$ cat src/rtl/hazard_pkg.sv
// Shared constants and helpers for the ID-stage hazard scoreboard.
// Producer kinds, default widths and the per-kind latency function.
package hazard_pkg;

    localparam logic [1:0] KIND_ALU  = 2'd0;
    localparam logic [1:0] KIND_LOAD = 2'd1;
    localparam logic [1:0] KIND_MDU  = 2'd2;
    localparam logic [1:0] KIND_RSV  = 2'd3;

    localparam int ADDR_W_DEF = 5;
    localparam int CNT_W_DEF  = 3;

    // Cycles until a producer of this kind becomes forwardable.
    function automatic int unsigned lat_of(
        input logic [1:0]  kind,
        input int unsigned load_lat,
        input int unsigned mdu_lat
    );
        int unsigned lat;
        lat = 0;
        case (kind)
            KIND_LOAD: lat = load_lat;
            KIND_MDU:  lat = mdu_lat;
            default:   lat = 0;
        endcase
        return lat;
    endfunction

endpackage

$ cat src/rtl/hazard_lat_cnt.sv
// One latency countdown: load, decrement-if-nonzero, hold.
// Asynchronously cleared; load wins over the same-cycle decrement.
module hazard_lat_cnt
    import hazard_pkg::*;
#(
    parameter int CNT_W = CNT_W_DEF
) (
    input  logic             clk,
    input  logic             rst_n,
    input  logic             en,
    input  logic             load,
    input  logic [CNT_W-1:0] load_val,
    output logic [CNT_W-1:0] cnt
);

    // Count down toward zero while the pipe advances; never wrap.
    always_ff @(posedge clk or negedge rst_n) begin
        if (!rst_n) begin
            cnt <= '0;
        end else if (en) begin
            if (load) begin
                cnt <= load_val;
            end else if (cnt != '0) begin
                cnt <= cnt - 1'b1;
            end
        end
    end

endmodule

$ cat src/rtl/hazard_scoreboard.sv
// ID-stage hazard unit with a per-register countdown scoreboard.
// Stalls on RAW, WAW and MDU occupancy; honours flush and mem_wait.
module hazard_scoreboard
    import hazard_pkg::*;
#(
    parameter int ADDR_W   = ADDR_W_DEF,
    parameter int LOAD_LAT = 1,
    parameter int MDU_LAT  = 4,
    parameter int CNT_W    = CNT_W_DEF
) (
    input  logic              clk,
    input  logic              rst_n,
    input  logic              valid_id,
    input  logic [ADDR_W-1:0] rs_addr_id,
    input  logic [ADDR_W-1:0] rt_addr_id,
    input  logic              rs_used_id,
    input  logic              rt_used_id,
    input  logic              wr_en_id,
    input  logic [ADDR_W-1:0] wr_addr_id,
    input  logic [1:0]        wr_kind_id,
    input  logic              flush,
    input  logic              mem_wait,
    output logic              stall,
    output logic              pc_if_write,
    output logic              id_ex_bubble,
    output logic              mdu_busy
);

    localparam int NREGS = 2 ** ADDR_W;

    logic [CNT_W-1:0] cnt [NREGS];
    logic [CNT_W-1:0] mdu_cnt;
    logic [CNT_W-1:0] rs_cnt;
    logic [CNT_W-1:0] rt_cnt;
    logic [CNT_W-1:0] wr_cnt;
    logic [CNT_W-1:0] lat_new;
    logic [CNT_W-1:0] mdu_lat_v;
    logic             raw_s;
    logic             raw_t;
    logic             waw;
    logic             mdu_struct;
    logic             is_mdu;
    logic             issue;
    logic             rec_en;
    logic             adv;

    // r0 is hardwired free.
    assign cnt[0] = '0;

    assign adv       = ~mem_wait;
    assign lat_new   = CNT_W'(lat_of(wr_kind_id, LOAD_LAT, MDU_LAT));
    assign mdu_lat_v = CNT_W'(MDU_LAT);
    assign is_mdu    = (wr_kind_id == KIND_MDU);

    generate
        for (genvar r = 1; r < NREGS; r++) begin : g_reg
            hazard_lat_cnt #(.CNT_W(CNT_W)) u_cnt (
                .clk      (clk),
                .rst_n    (rst_n),
                .en       (adv),
                .load     (rec_en && (wr_addr_id == ADDR_W'(r))),
                .load_val (lat_new),
                .cnt      (cnt[r])
            );
        end
    endgenerate

    hazard_lat_cnt #(.CNT_W(CNT_W)) u_mdu_cnt (
        .clk      (clk),
        .rst_n    (rst_n),
        .en       (adv),
        .load     (issue && is_mdu),
        .load_val (mdu_lat_v),
        .cnt      (mdu_cnt)
    );

    assign rs_cnt = cnt[rs_addr_id];
    assign rt_cnt = cnt[rt_addr_id];
    assign wr_cnt = cnt[wr_addr_id];

    // Hazard detection and pipeline control from scoreboard state.
    always_comb begin
        raw_s      = 1'b0;
        raw_t      = 1'b0;
        waw        = 1'b0;
        mdu_struct = 1'b0;
        if (valid_id) begin
            raw_s = rs_used_id && (rs_addr_id != '0)
                    && (rs_cnt != '0);
            raw_t = rt_used_id && (rt_addr_id != '0)
                    && (rt_cnt != '0);
            waw   = wr_en_id && (wr_addr_id != '0)
                    && (wr_cnt > lat_new);
            mdu_struct = is_mdu && (mdu_cnt > CNT_W'(1));
        end
        stall        = raw_s | raw_t | waw | mdu_struct;
        pc_if_write  = ~(stall | mem_wait);
        id_ex_bubble = flush | (stall & ~mem_wait);
        issue        = valid_id & ~stall & ~mem_wait & ~flush;
        rec_en       = issue & wr_en_id & (wr_addr_id != '0);
    end

    assign mdu_busy = (mdu_cnt != '0);

endmodule

$ cat config.mk
export PLATFORM = asap7
export DESIGN_NAME = hazard_scoreboard
export DESIGN_NICKNAME = d
export VERILOG_FILES = /design/src/rtl/hazard_pkg.sv /design/src/rtl/hazard_lat_cnt.sv /design/src/rtl/hazard_scoreboard.sv
export SDC_FILE = /design/constraint.sdc
export NUM_CORES = 1
export LEC_CHECK = 0
export ABC_AREA = 1
export ABC_CLOCK_PERIOD_IN_PS = 949
export BUFFER_PORTS_ARGS = -buffer_cell BUFx2_ASAP7_75t_R
export CAP_MARGIN = 20
export CELL_PAD_IN_SITES_DETAIL_PLACEMENT = 0
export CELL_PAD_IN_SITES_GLOBAL_PLACEMENT = 1
export CORE_MARGIN = 1.2
export CORE_UTILIZATION = 26
export CORNER = TC
export DETAILED_ROUTE_END_ITERATION = 10
export HOLD_SLACK_MARGIN = 8.0
export PLACE_DENSITY = 0.61
export SYNTH_ARGS = -nofsm -noshare
export SYNTH_HDL_FRONTEND = slang
export SYNTH_HIERARCHICAL = 1
export SYNTH_MINIMUM_KEEP_SIZE = 0
export SYNTH_SLANG_ARGS = --single-unit
$ cat constraint.sdc
# times in ps, capacitances in fF
create_clock -name clk -period 949 [get_ports clk]
set_input_delay 189.8 -clock clk [delete_from_list [all_inputs] [get_ports clk]]
set_output_delay 189.8 -clock clk [all_outputs]
set_load 2 [all_outputs]
* Yosys cells after proc, flatten, opt, wreduce, memory -nomap -nowiden
Cells that the tools add are included. Widths: inputs -> output; s select.
Operators by class: add/sub/neg operators 32, order comparisons 5, equality and inequality tests 33, muxes and demuxes 78, bitwise logic cells 18, reductions and logical operators 140
Operators with widths (count):
- $mux 3 | 70
- $reduce_bool 3->1 | 34
- $sub 3x1->3 const B | 32
- $eq 5x5->1 const B | 16
- $reduce_and 2->1 | 32
- $reduce_bool 2->1 | 32
- $bmux 3 s5 | 3
- $eq 5x4->1 const B | 8
- $logic_and 1x1->1 | 39
- $eq 5x3->1 const B | 4
- $ge 6x6->1 const B | 3
- $not 5->6 | 3
- $reduce_bool 5->1 | 3
- $eq 5x2->1 const B | 2
- $and 1x1->1 | 6
- $pmux 3 s2 | 1
- $eq 5x1->1 const B | 1
- $or 1x1->1 | 5
- $mux 1 | 4
- $not 1->1 | 4
- $gt 3x1->1 const B | 1
- $gt 3x3->1 | 1
- $eq 2x1->1 const B | 1
- $eq 2x2->1 const B | 1
Storage, ports and cells: flip-flop bits (word level) 96, output and inout port bits 4, logic and storage cells 338

* Longest topological paths before layout
Gate-level depths: netlist of run 1.
depth in word-level cells 19, mapped depth 20, gate-level depth less buffers 17

* Modules after synthesis
The synthesis of run 1 kept the hierarchy.
By module, submodules not included:
- hazard_lat_cnt | times used 32, cells an instance 28, area each 3.426 sq um
- hazard_scoreboard | times used 1, cells an instance 522, area each 54.690 sq um

* Worst setup path after synthesis of run 1
OpenSTA, ideal clock, no wires.
path type input to output, start point input mem_wait, end point output id_ex_bubble, arrival 667.6 ps, data required time 759.2 ps, slack 91.6 ps, stages on the path 2, cell sequence INVx1 -> AO21x1
Between the ends: cells in the longest elaborated chain, start to end 3
Ends and longest elaborated chain:
- start: declaration | RTL line hazard_scoreboard.sv:22 | input logic mem_wait,
- $not 1->1 (no line)
- $and 1x1->1 | RTL line hazard_scoreboard.sv:98 | id_ex_bubble = flush | (stall & ~mem_wait);
- $or 1x1->1 | RTL line hazard_scoreboard.sv:98
- end: declaration | RTL line hazard_scoreboard.sv:25 | output logic id_ex_bubble,
No other way between the ends.

* Final worst setup path of run 1
start point input wr_addr_id[1], end point output id_ex_bubble
Between the ends: cells in the longest elaborated chain, start to end 11, elaborated cells on any way between the ends 13
Ends and longest elaborated chain:
- start: declaration | RTL line hazard_scoreboard.sv:19 | input logic [ADDR_W-1:0] wr_addr_id,
- $not 5->6 (implied by the code) | RTL line hazard_scoreboard.sv:79 | assign wr_cnt = cnt[wr_addr_id];
- $bmux 3 s5 | RTL line hazard_scoreboard.sv:79
- $mux 3 (implied by the code) (2 in a row) | RTL line hazard_scoreboard.sv:79
- $gt 3x3->1 | RTL line hazard_scoreboard.sv:93 | && (wr_cnt > lat_new);
- $logic_and 1x1->1 (*) | RTL line hazard_scoreboard.sv:93
- $mux 1 (*) | RTL line hazard_scoreboard.sv:87 | if (valid_id) begin
- $or 1x1->1 (*) (2 in a row) | RTL line hazard_scoreboard.sv:96 | stall = raw_s | raw_t | waw | mdu_struct;
- $and 1x1->1 (*) | RTL line hazard_scoreboard.sv:98
- $or 1x1->1 (*) | RTL line hazard_scoreboard.sv:98
Mark *: on every way between the ends. The rest lies on a longest branch, timed or not. The select of a mux whose other input is x is not followed.

==> results of run 1 <==
-- cells in the mapped netlist, types with 2 or more instances --
cell and n:
BUFx4f 4, BUFx12f 5, INVx5 33, OR4x1 4, BUFx2 14, NOR3x1 42
AO21x1 5, TIEHIx1 33, NAND3x1 15, AOI211x1 32, NOR2x1 85, NOR2x2 35
BUFx3 3, NAND2x2 2, OAI21x1 136, NOR3x2 6, INVx4 2, INVx1 252
AND3x1 14, OR3x1 71, AOI21x1 154, AND2x2 77, OAI22x1 9, AOI22x1 15
NAND2x1 222, BUFx6f 8, DFFASRHQNx1 96, XNOR2x2 32, OA21x2 7
-- power breakdown --
group | internal, W | switching [W] | total, W
clock | 0.0000457 | 0.0000438 | 0.0000895
sequential | 0.000157 | 0.0000752 | 0.000232
combinational | 0.000223 | 0.000318 | 0.000541
-- logic make-up after synthesis --
kind of cell           share of synthesized area [%]
AND/OR/NAND/NOR                                35.39
AO/OA/AOI/OAI                                  27.00
flip-flops                                     22.15
other                                         0.9050
buffers and inverters                          11.44
XOR/XNOR                                       3.123
-- layout by cell type, fill, tap and decap left out, types with 3 or more instances in the layout --
cell / n
AND2x2: 77
AND3x1: 14
AO21x1: 5
AOI211x1: 32
AOI21x1: 154
AOI22x1: 15
BUFx2: 29
BUFx3: 10
BUFx8: 12
DFFASRHQNx1: 96
INVx1: 250
INVx4: 3
INVx5: 33
NAND2x1: 222
NAND3x1: 15
NOR2x1: 85
NOR2x2: 35
NOR3x1: 42
NOR3x2: 6
OA21x2: 7
OAI21x1: 136
OAI22x1: 9
OR3x1: 71
OR4x1: 4
TIEHIx1: 97
TIELOx1: 33
XNOR2x2: 32
-- sequential cells by signal, summed over array words and instances, names as in the netlist --
| register | flops |
|---|---|
| g.u_cnt/cnt | 93 |
| u_mdu_cnt/cnt | 3 |
-- routing by layer --
metal	vias up	GRT usage [%]	share of wire (%)
M7	-	0	0
M6	0	0	0
M5	0	1.546	2.7
M4	49	1.347	3.9
M3	302	13.27	50
M2	6573	15.16	43
M1	4564	-	-
-- metrics by stage --
step                hold slack (ps)  cell area, um^2
detailed placement            66.62            172.7
global route                  68.55            175.1
floorplan                     62.55            168.5
CTS                           66.14            175.1
finish                        65.03            175.1
global placement              66.52            172.7
-- layout make-up --
type                            instances  share of cell area [%]
Multi-Input combinational cell        967                   61.48
Sequential cell                        96                   20.78
Inverter                              287                   8.351
Tie cell                              130                   3.247
Tap cell                              184                   3.064
Timing Repair Buffer                   38                   1.707
Clock buffer                           14                   1.282
Clock inverter                          2                 0.08326
-- worst reg2reg max path, stage delays in order, from the launching register on --
cell and delay, ps:
DFFASRHQNx1 79, INVx1 35, NOR2x1 29, AND2x2 29
OAI21x1 13, NAND2x1 13, AOI21x1 15, AOI21x1 14
NAND2x1 14, NAND2x1 11, NAND2x1 16, OAI21x1 21
NAND3x2 84, BUFx3 82, NOR3x1 48, INVx1 38
AOI21x1 20, OAI21x1 14
-- worst min path at each step --
stage	startpoint	to	slack (ps)	depth (start not counted)
floorplan	g_reg[1].u_cnt/cnt[2]	g_reg[1].u_cnt/cnt[2]	63	1
global placement	g_reg[26].u_cnt/cnt[2]	g_reg[26].u_cnt/cnt[2]	67	1
detailed placement	g_reg[26].u_cnt/cnt[2]	g_reg[26].u_cnt/cnt[2]	67	1
CTS	g_reg[26].u_cnt/cnt[2]	g_reg[26].u_cnt/cnt[2]	66	1
global route	g_reg[16].u_cnt/cnt[2]	g_reg[16].u_cnt/cnt[2]	69	1
finish	g_reg[26].u_cnt/cnt[2]	g_reg[26].u_cnt/cnt[2]	65	1
==> impl_metrics.env, run 1 <==
export IMPL_outcome="finished, final reports clean"
export IMPL_dp_slack_ps=100.4
export IMPL_crit_required_ps=759
export IMPL_maxSlewViolCount=0
export IMPL_min_delay_path_class="reg2reg"
export IMPL_syn_to_final_growth_pct=6.557
export IMPL_clockBufferDepth=2
export IMPL_synthesis_area_um2=164.3
export IMPL_fin_ws_ps=118.4
export IMPL_grt_max_degree=55
export IMPL_multi_input_area_um2=107.7
export IMPL_crit_slowest_cell="NAND2x1"
export IMPL_path_max_fanout=20
export IMPL_path_buf_inv=4
export IMPL_num_rows=92
export IMPL_rr_endpoint="g_reg[31].u_cnt/cnt[1]"
export IMPL_fin_tns_setup_ps=0
export IMPL_grt_pass1_vias=10849
export IMPL_dieArea_um2=758.5
export IMPL_wl_m3_um=2005
export IMPL_cts_sinks=96
export IMPL_ff2ff_path_depth=17
export IMPL_cts_htree_levels=3
export IMPL_p_total_w=0.0008623
export IMPL_hold_viol_final=0
export IMPL_drive_gt1_share_pct=16.49
export IMPL_finalCritPeriodShare_pct=87.52
export IMPL_clockRootBuffer="BUFx8"
export IMPL_fin_skew_ps=4.212
export IMPL_postLayoutCoreUtil_pct=28.13
export IMPL_wl_per_cell_um=2.312
export IMPL_cp_end_kind="output port"
export IMPL_crit_end="id_ex_bubble"
export IMPL_r2r_slack_ps=356
export IMPL_tightest_slew_ps=198.9
export IMPL_p_per_area_nw_per_um2=4924
export IMPL_ys_flop_type="DFFASRHQNx1"
export IMPL_synth_top_area_share_pct=22.15
export IMPL_ant_nets=0
export IMPL_slew_headroom_pct=37.83
export IMPL_fmax_mhz=1204
export IMPL_ctsHoldBuffers=0
export IMPL_yosys_top_cells_area="DFFASRHQNx1 (22%), NAND2x1 (12%), AOI21x1 (11%), OAI21x1 (9.7%), INVx1 (6.7%)"
export IMPL_vias=11488
export IMPL_setup_viol=0
export IMPL_synth_warning_count=64
export IMPL_synth_seq_area_share_pct=22.15
export IMPL_synth_cells=1418
export IMPL_dpl_cell_count=1702
export IMPL_critPathLaunchType="input port"
export IMPL_placement_io_buffers=28
export IMPL_ir_worst_vdd_mv=1.134
export IMPL_synth_cell_types=34
export IMPL_die_w_um=27.54
export IMPL_grt_pass1_wl_um=6124
export IMPL_initial_core_util_pct=26.40
export IMPL_instances_no_fill=1718
export IMPL_period_needed_ps=830.6
export IMPL_chipHeight_um=27.54
export IMPL_drt_pass1_iterations=3
export IMPL_slowest_delay_ps=92
export IMPL_drc=0
export IMPL_gp_congestion=0.5781
export IMPL_worstSkewPairLatency_ps=61
export IMPL_r2r_start="g_reg[26].u_cnt/cnt[1]"
export IMPL_cts_inserted_buffers=9
export IMPL_cap_violations=0
export IMPL_cp_common_cell="OAI21x1"
export IMPL_drt_total_wl_um=3972
export IMPL_drtIter0Drc=128
export IMPL_regArea_um2=36.39
export IMPL_critical_path_top_delay_family="simple AND/OR/NAND/NOR gates"
export IMPL_ios=29
export IMPL_synth_top_area_cell="DFFASRHQNx1"
export IMPL_cts_setup_buffers=0
export IMPL_crit_start="wr_addr_id[1]"
export IMPL_path_class="in2out"
export IMPL_diodes=0
export IMPL_arrival_ps=641
export IMPL_core_um2=622.4
export IMPL_m2_length_um=1700
export IMPL_clkTransAtPathRegs_ps=17
export IMPL_fillers=2959
export IMPL_ys_ff_latch=96
export IMPL_m4WireLength_um=156
export IMPL_syn_area_per_cell_um2=0.1159
export IMPL_routed_via_density=6.687
export IMPL_cts_resized=0
export IMPL_async_reset_ff_share_pct=100.0
export IMPL_post_dp_hpwl_um=3094
export IMPL_grtUsageTotal_pct=6.457
export IMPL_rsz0062_at_grt="no"
export IMPL_overflow=0
export IMPL_cts_tree="done"
export IMPL_finish_net_count=1554
export IMPL_cp_cell_sequence="BUFx2 -> INVx4 -> NAND2x1 -> OAI21x1 -> NOR3x1 -> NOR2x1 -> NAND2x1 -> NOR2x1 -> OAI21x1 -> AOI21x1 -> OAI21x1 -> INVx1 -> AO21x1 -> BUFx2"
export IMPL_crit_cells=14
export IMPL_p_leak_nw=113.3
Power figures use the tool's default switching activity.
==> run 2: changes to the inputs <==
--- a/config.mk
+++ b/config.mk
@@ -5,7 +5,6 @@
 export SDC_FILE = /design/constraint.sdc
 export NUM_CORES = 1
 export LEC_CHECK = 0
-export ABC_AREA = 1
 export ABC_CLOCK_PERIOD_IN_PS = 949
 export BUFFER_PORTS_ARGS = -buffer_cell BUFx2_ASAP7_75t_R
 export CAP_MARGIN = 20
==> run 2 against run 1 <==
Against the previous run: global-route usage rose by 0.39 points; worst hold slack improved by 18 ps; synthesized area fell by 26%; routed wire length fell by 16%; non-clock buffer count fell by 4; synthesized cell count fell by 28%; die area fell by 24%; setup slack improved by 53 ps; cell area fell by 25%; clock skew rose by 0.16 ps; largest cell class unchanged.
==> impl_metrics.env, run 2 <==
export IMPL_yosysMostFrequentCell="INVx1"
export IMPL_reg_largest_list="g.u_cnt/cnt (93), u_mdu_cnt/cnt (3)"
export IMPL_clockBufferDepth=2
export IMPL_ir_worst_vdd_mv=0.9803
export IMPL_async_reset_ff_share_pct=100.0
export IMPL_synth_top_area_cell="DFFASRHQNx1"
export IMPL_path_max_fanout=66
export IMPL_placement_io_buffers=28
export IMPL_hold_viol_final=0
export IMPL_cp_end_kind="output port"
export IMPL_critical_path_top_delay_family="compound AO/OA/AOI/OAI gates"
export IMPL_p_leak_nw=93.38
export IMPL_synthesis_area_um2=121.3
export IMPL_dieArea_um2=575.9
export IMPL_cp_cell_sequence="BUFx2 -> BUFx6f -> OR2x2 -> OA211x2 -> AOI211x1 -> OR4x1 -> AO32x1 -> AO21x1 -> OA211x2 -> OA21x2 -> BUFx2"
export IMPL_synthTopCellsByCount="INVx1 (182), NAND2x1 (108), DFFASRHQNx1 (96)"
export IMPL_grt_max_degree=67
export IMPL_chipHeight_um=24.00
export IMPL_arrival_ps=588
export IMPL_ys_flop_type="DFFASRHQNx1"
export IMPL_tightest_slew_ps=186.4
export IMPL_syn_area_per_cell_um2=0.1180
export IMPL_largest_reg_flops=93
export IMPL_p_per_area_nw_per_um2=1825
export IMPL_drc=0
export IMPL_switching_share_pct=36.55
export IMPL_worstSkewPairLatency_ps=60
export IMPL_drt_pass1_iterations=4
export IMPL_regArea_um2=36.39
export IMPL_gp_congestion=0.5698
export IMPL_final_common_cell="INVx1"
export IMPL_cts_inserted_buffers=9
export IMPL_ant_nets=0
export IMPL_grtUsageTotal_pct=6.847
export IMPL_cap_violations=0
export IMPL_crit_slowest_cell="BUFx6f"
export IMPL_cts_sinks=96
export IMPL_cts_resized=0
export IMPL_fmax_mhz=1286
export IMPL_core_um2=459.6
export IMPL_syn_to_final_growth_pct=8.955
export IMPL_ys_ff_latch=96
export IMPL_clockRootBuffer="BUFx8"
export IMPL_rsz0062_at_grt="no"
export IMPL_cts_tree="done"
export IMPL_grt_pass1_wl_um=4979
export IMPL_slew_headroom_pct=41.74
export IMPL_internal_power_w=0.0001530
export IMPL_layout_cells_most_common_list="INVx1 (181), NAND2x1 (108), TIEHIx1 (97)"
export IMPL_clkTransAtPathRegs_ps=19
export IMPL_routed_via_density=7.825
export IMPL_path_buf_inv=3
export IMPL_synth_cells=1028
export IMPL_synth_warning_count=64
export IMPL_p_total_w=0.0002412
export IMPL_synth_top_area_share_pct=30.00
export IMPL_ios=29
export IMPL_cts_setup_buffers=0
export IMPL_fillers=2218
export IMPL_die_w_um=24.00
export IMPL_diodes=0
export IMPL_fin_skew_ps=4.369
export IMPL_outcome="finished, final reports clean"
export IMPL_num_rows=79
export IMPL_setup_viol=0
export IMPL_drive_gt1_share_pct=28.92
export IMPL_post_dp_cell_area_um2=129.8
export IMPL_vias=10165
export IMPL_min_delay_path_class="reg2reg"
export IMPL_drt_total_wl_um=3343
export IMPL_wl_per_cell_um=2.574
export IMPL_overflow=0
export IMPL_finish_net_count=1161
export IMPL_synth_cell_types=39
export IMPL_synth_seq_area_share_pct=30.00
export IMPL_path_class="in2out"
export IMPL_regMostFlops="g.u_cnt/cnt"
export IMPL_critPathLaunchType="input port"
export IMPL_post_route_cell_area_um2=132.2
export IMPL_clock_power_share_pct=36.3
export IMPL_grt_pass1_vias=8748
export IMPL_yosys_top_cells_area="DFFASRHQNx1 (30%), NAND2x1 (7.8%), INVx1 (6.6%), AO32x1 (6.5%), AO21x1 (5.8%)"
export IMPL_drtIter0Drc=299
export IMPL_seq_power_share_pct=32.5
export IMPL_period_needed_ps=777.6
export IMPL_p_comb_share_pct=31.2
export IMPL_multi_input_area_um2=70.58
export IMPL_cts_htree_levels=3
export IMPL_post_dp_hpwl_um=2369
export IMPL_fin_tns_setup_ps=0
export IMPL_power_switching_w=0.00008817
export IMPL_finalCritPeriodShare_pct=81.94
export IMPL_crit_required_ps=759
export IMPL_initial_core_util_pct=26.39
export IMPL_slowest_delay_ps=48
export IMPL_maxSlewViolCount=0
export IMPL_ctsHoldBuffers=0
run 2: through the flow:
stage                     instances  setup WS [ps]  utilization (%)  hold WS, ps
after floorplan                1124          20.36                -        78.57
after global placement         1283          187.1            28.25        83.32
after detailed placement       1283          186.7            28.25        83.57
after CTS                      1299          185.5            28.76        83.39
after global routing           1299          159.1            28.76        86.24
final                          1299          171.4            28.76        83.45
run 2: cells by family after synthesis:
logic type	share of synthesized area (%)
AOI/OAI and AO/OA	34.50
buffers and inverters	10.58
DFF	30.00
other	1.226
and+or+nand+nor	23.69
run 2: path summary, 6_finish.rpt:
| kind | start | cells after the start | end | slack (ps) |
|---|---|---|---|---|
| worst min register to register | g_reg[11].u_cnt/cnt[2] | 2 | g_reg[11].u_cnt/cnt[2] | 83 |
| worst max-delay path | wr_addr_id[0] | 11 | pc_if_write | 171 |
| worst min-delay path | g_reg[11].u_cnt/cnt[2] | 2 | g_reg[11].u_cnt/cnt[2] | 83 |
| min in group asynchronous | rst_n | 1 | g_reg[15].u_cnt/cnt[0] | 147 |
| max in group asynchronous | rst_n | 2 | g_reg[22].u_cnt/cnt[0] | 644 |
| worst max register to register | g_reg[4].u_cnt/cnt[0] | 13 | g_reg[4].u_cnt/cnt[1] | 413 |
run 2: routing by layer:
metal / GRT usage (%) / wire length [um]
M4: 1.681 / 216
M6: 0 / 0
M3: 13.59 / 1628
M5: 1.362 / 54
M7: 0 / 0
M2: 16.62 / 1444
run 2: final cells by class:
class,instances,share of cell area [%]
clock buffer,14,1.644
clock inverter,2,0.1103
inverter,215,7.513
multi-input combinational,650,53.41
sequential,96,27.54
tap,158,3.486
tie,130,4.303
timing repair buffer,34,1.997
run 2: power by group through the flow:
stage | combinational (W) | sequential (W) | clock, W
6_report | 0.0000752 | 0.0000785 | 0.0000875
5_1_grt | 0.0000790 | 0.0000786 | 0.0000941
4_1_cts | 0.0000748 | 0.0000785 | 0.0000898
3_5_place_dp | 0.0000748 | 0.0000804 | 0
3_3_place_gp | 0.0000745 | 0.0000805 | 0
2_1_floorplan | 0.0000649 | 0.0000800 | 0
run 2: tightest hold or removal path: stages, from the launching register on:
cell and delay [ps]:
DFFASRHQNx1 59, INVx1 16, AO32x1 23
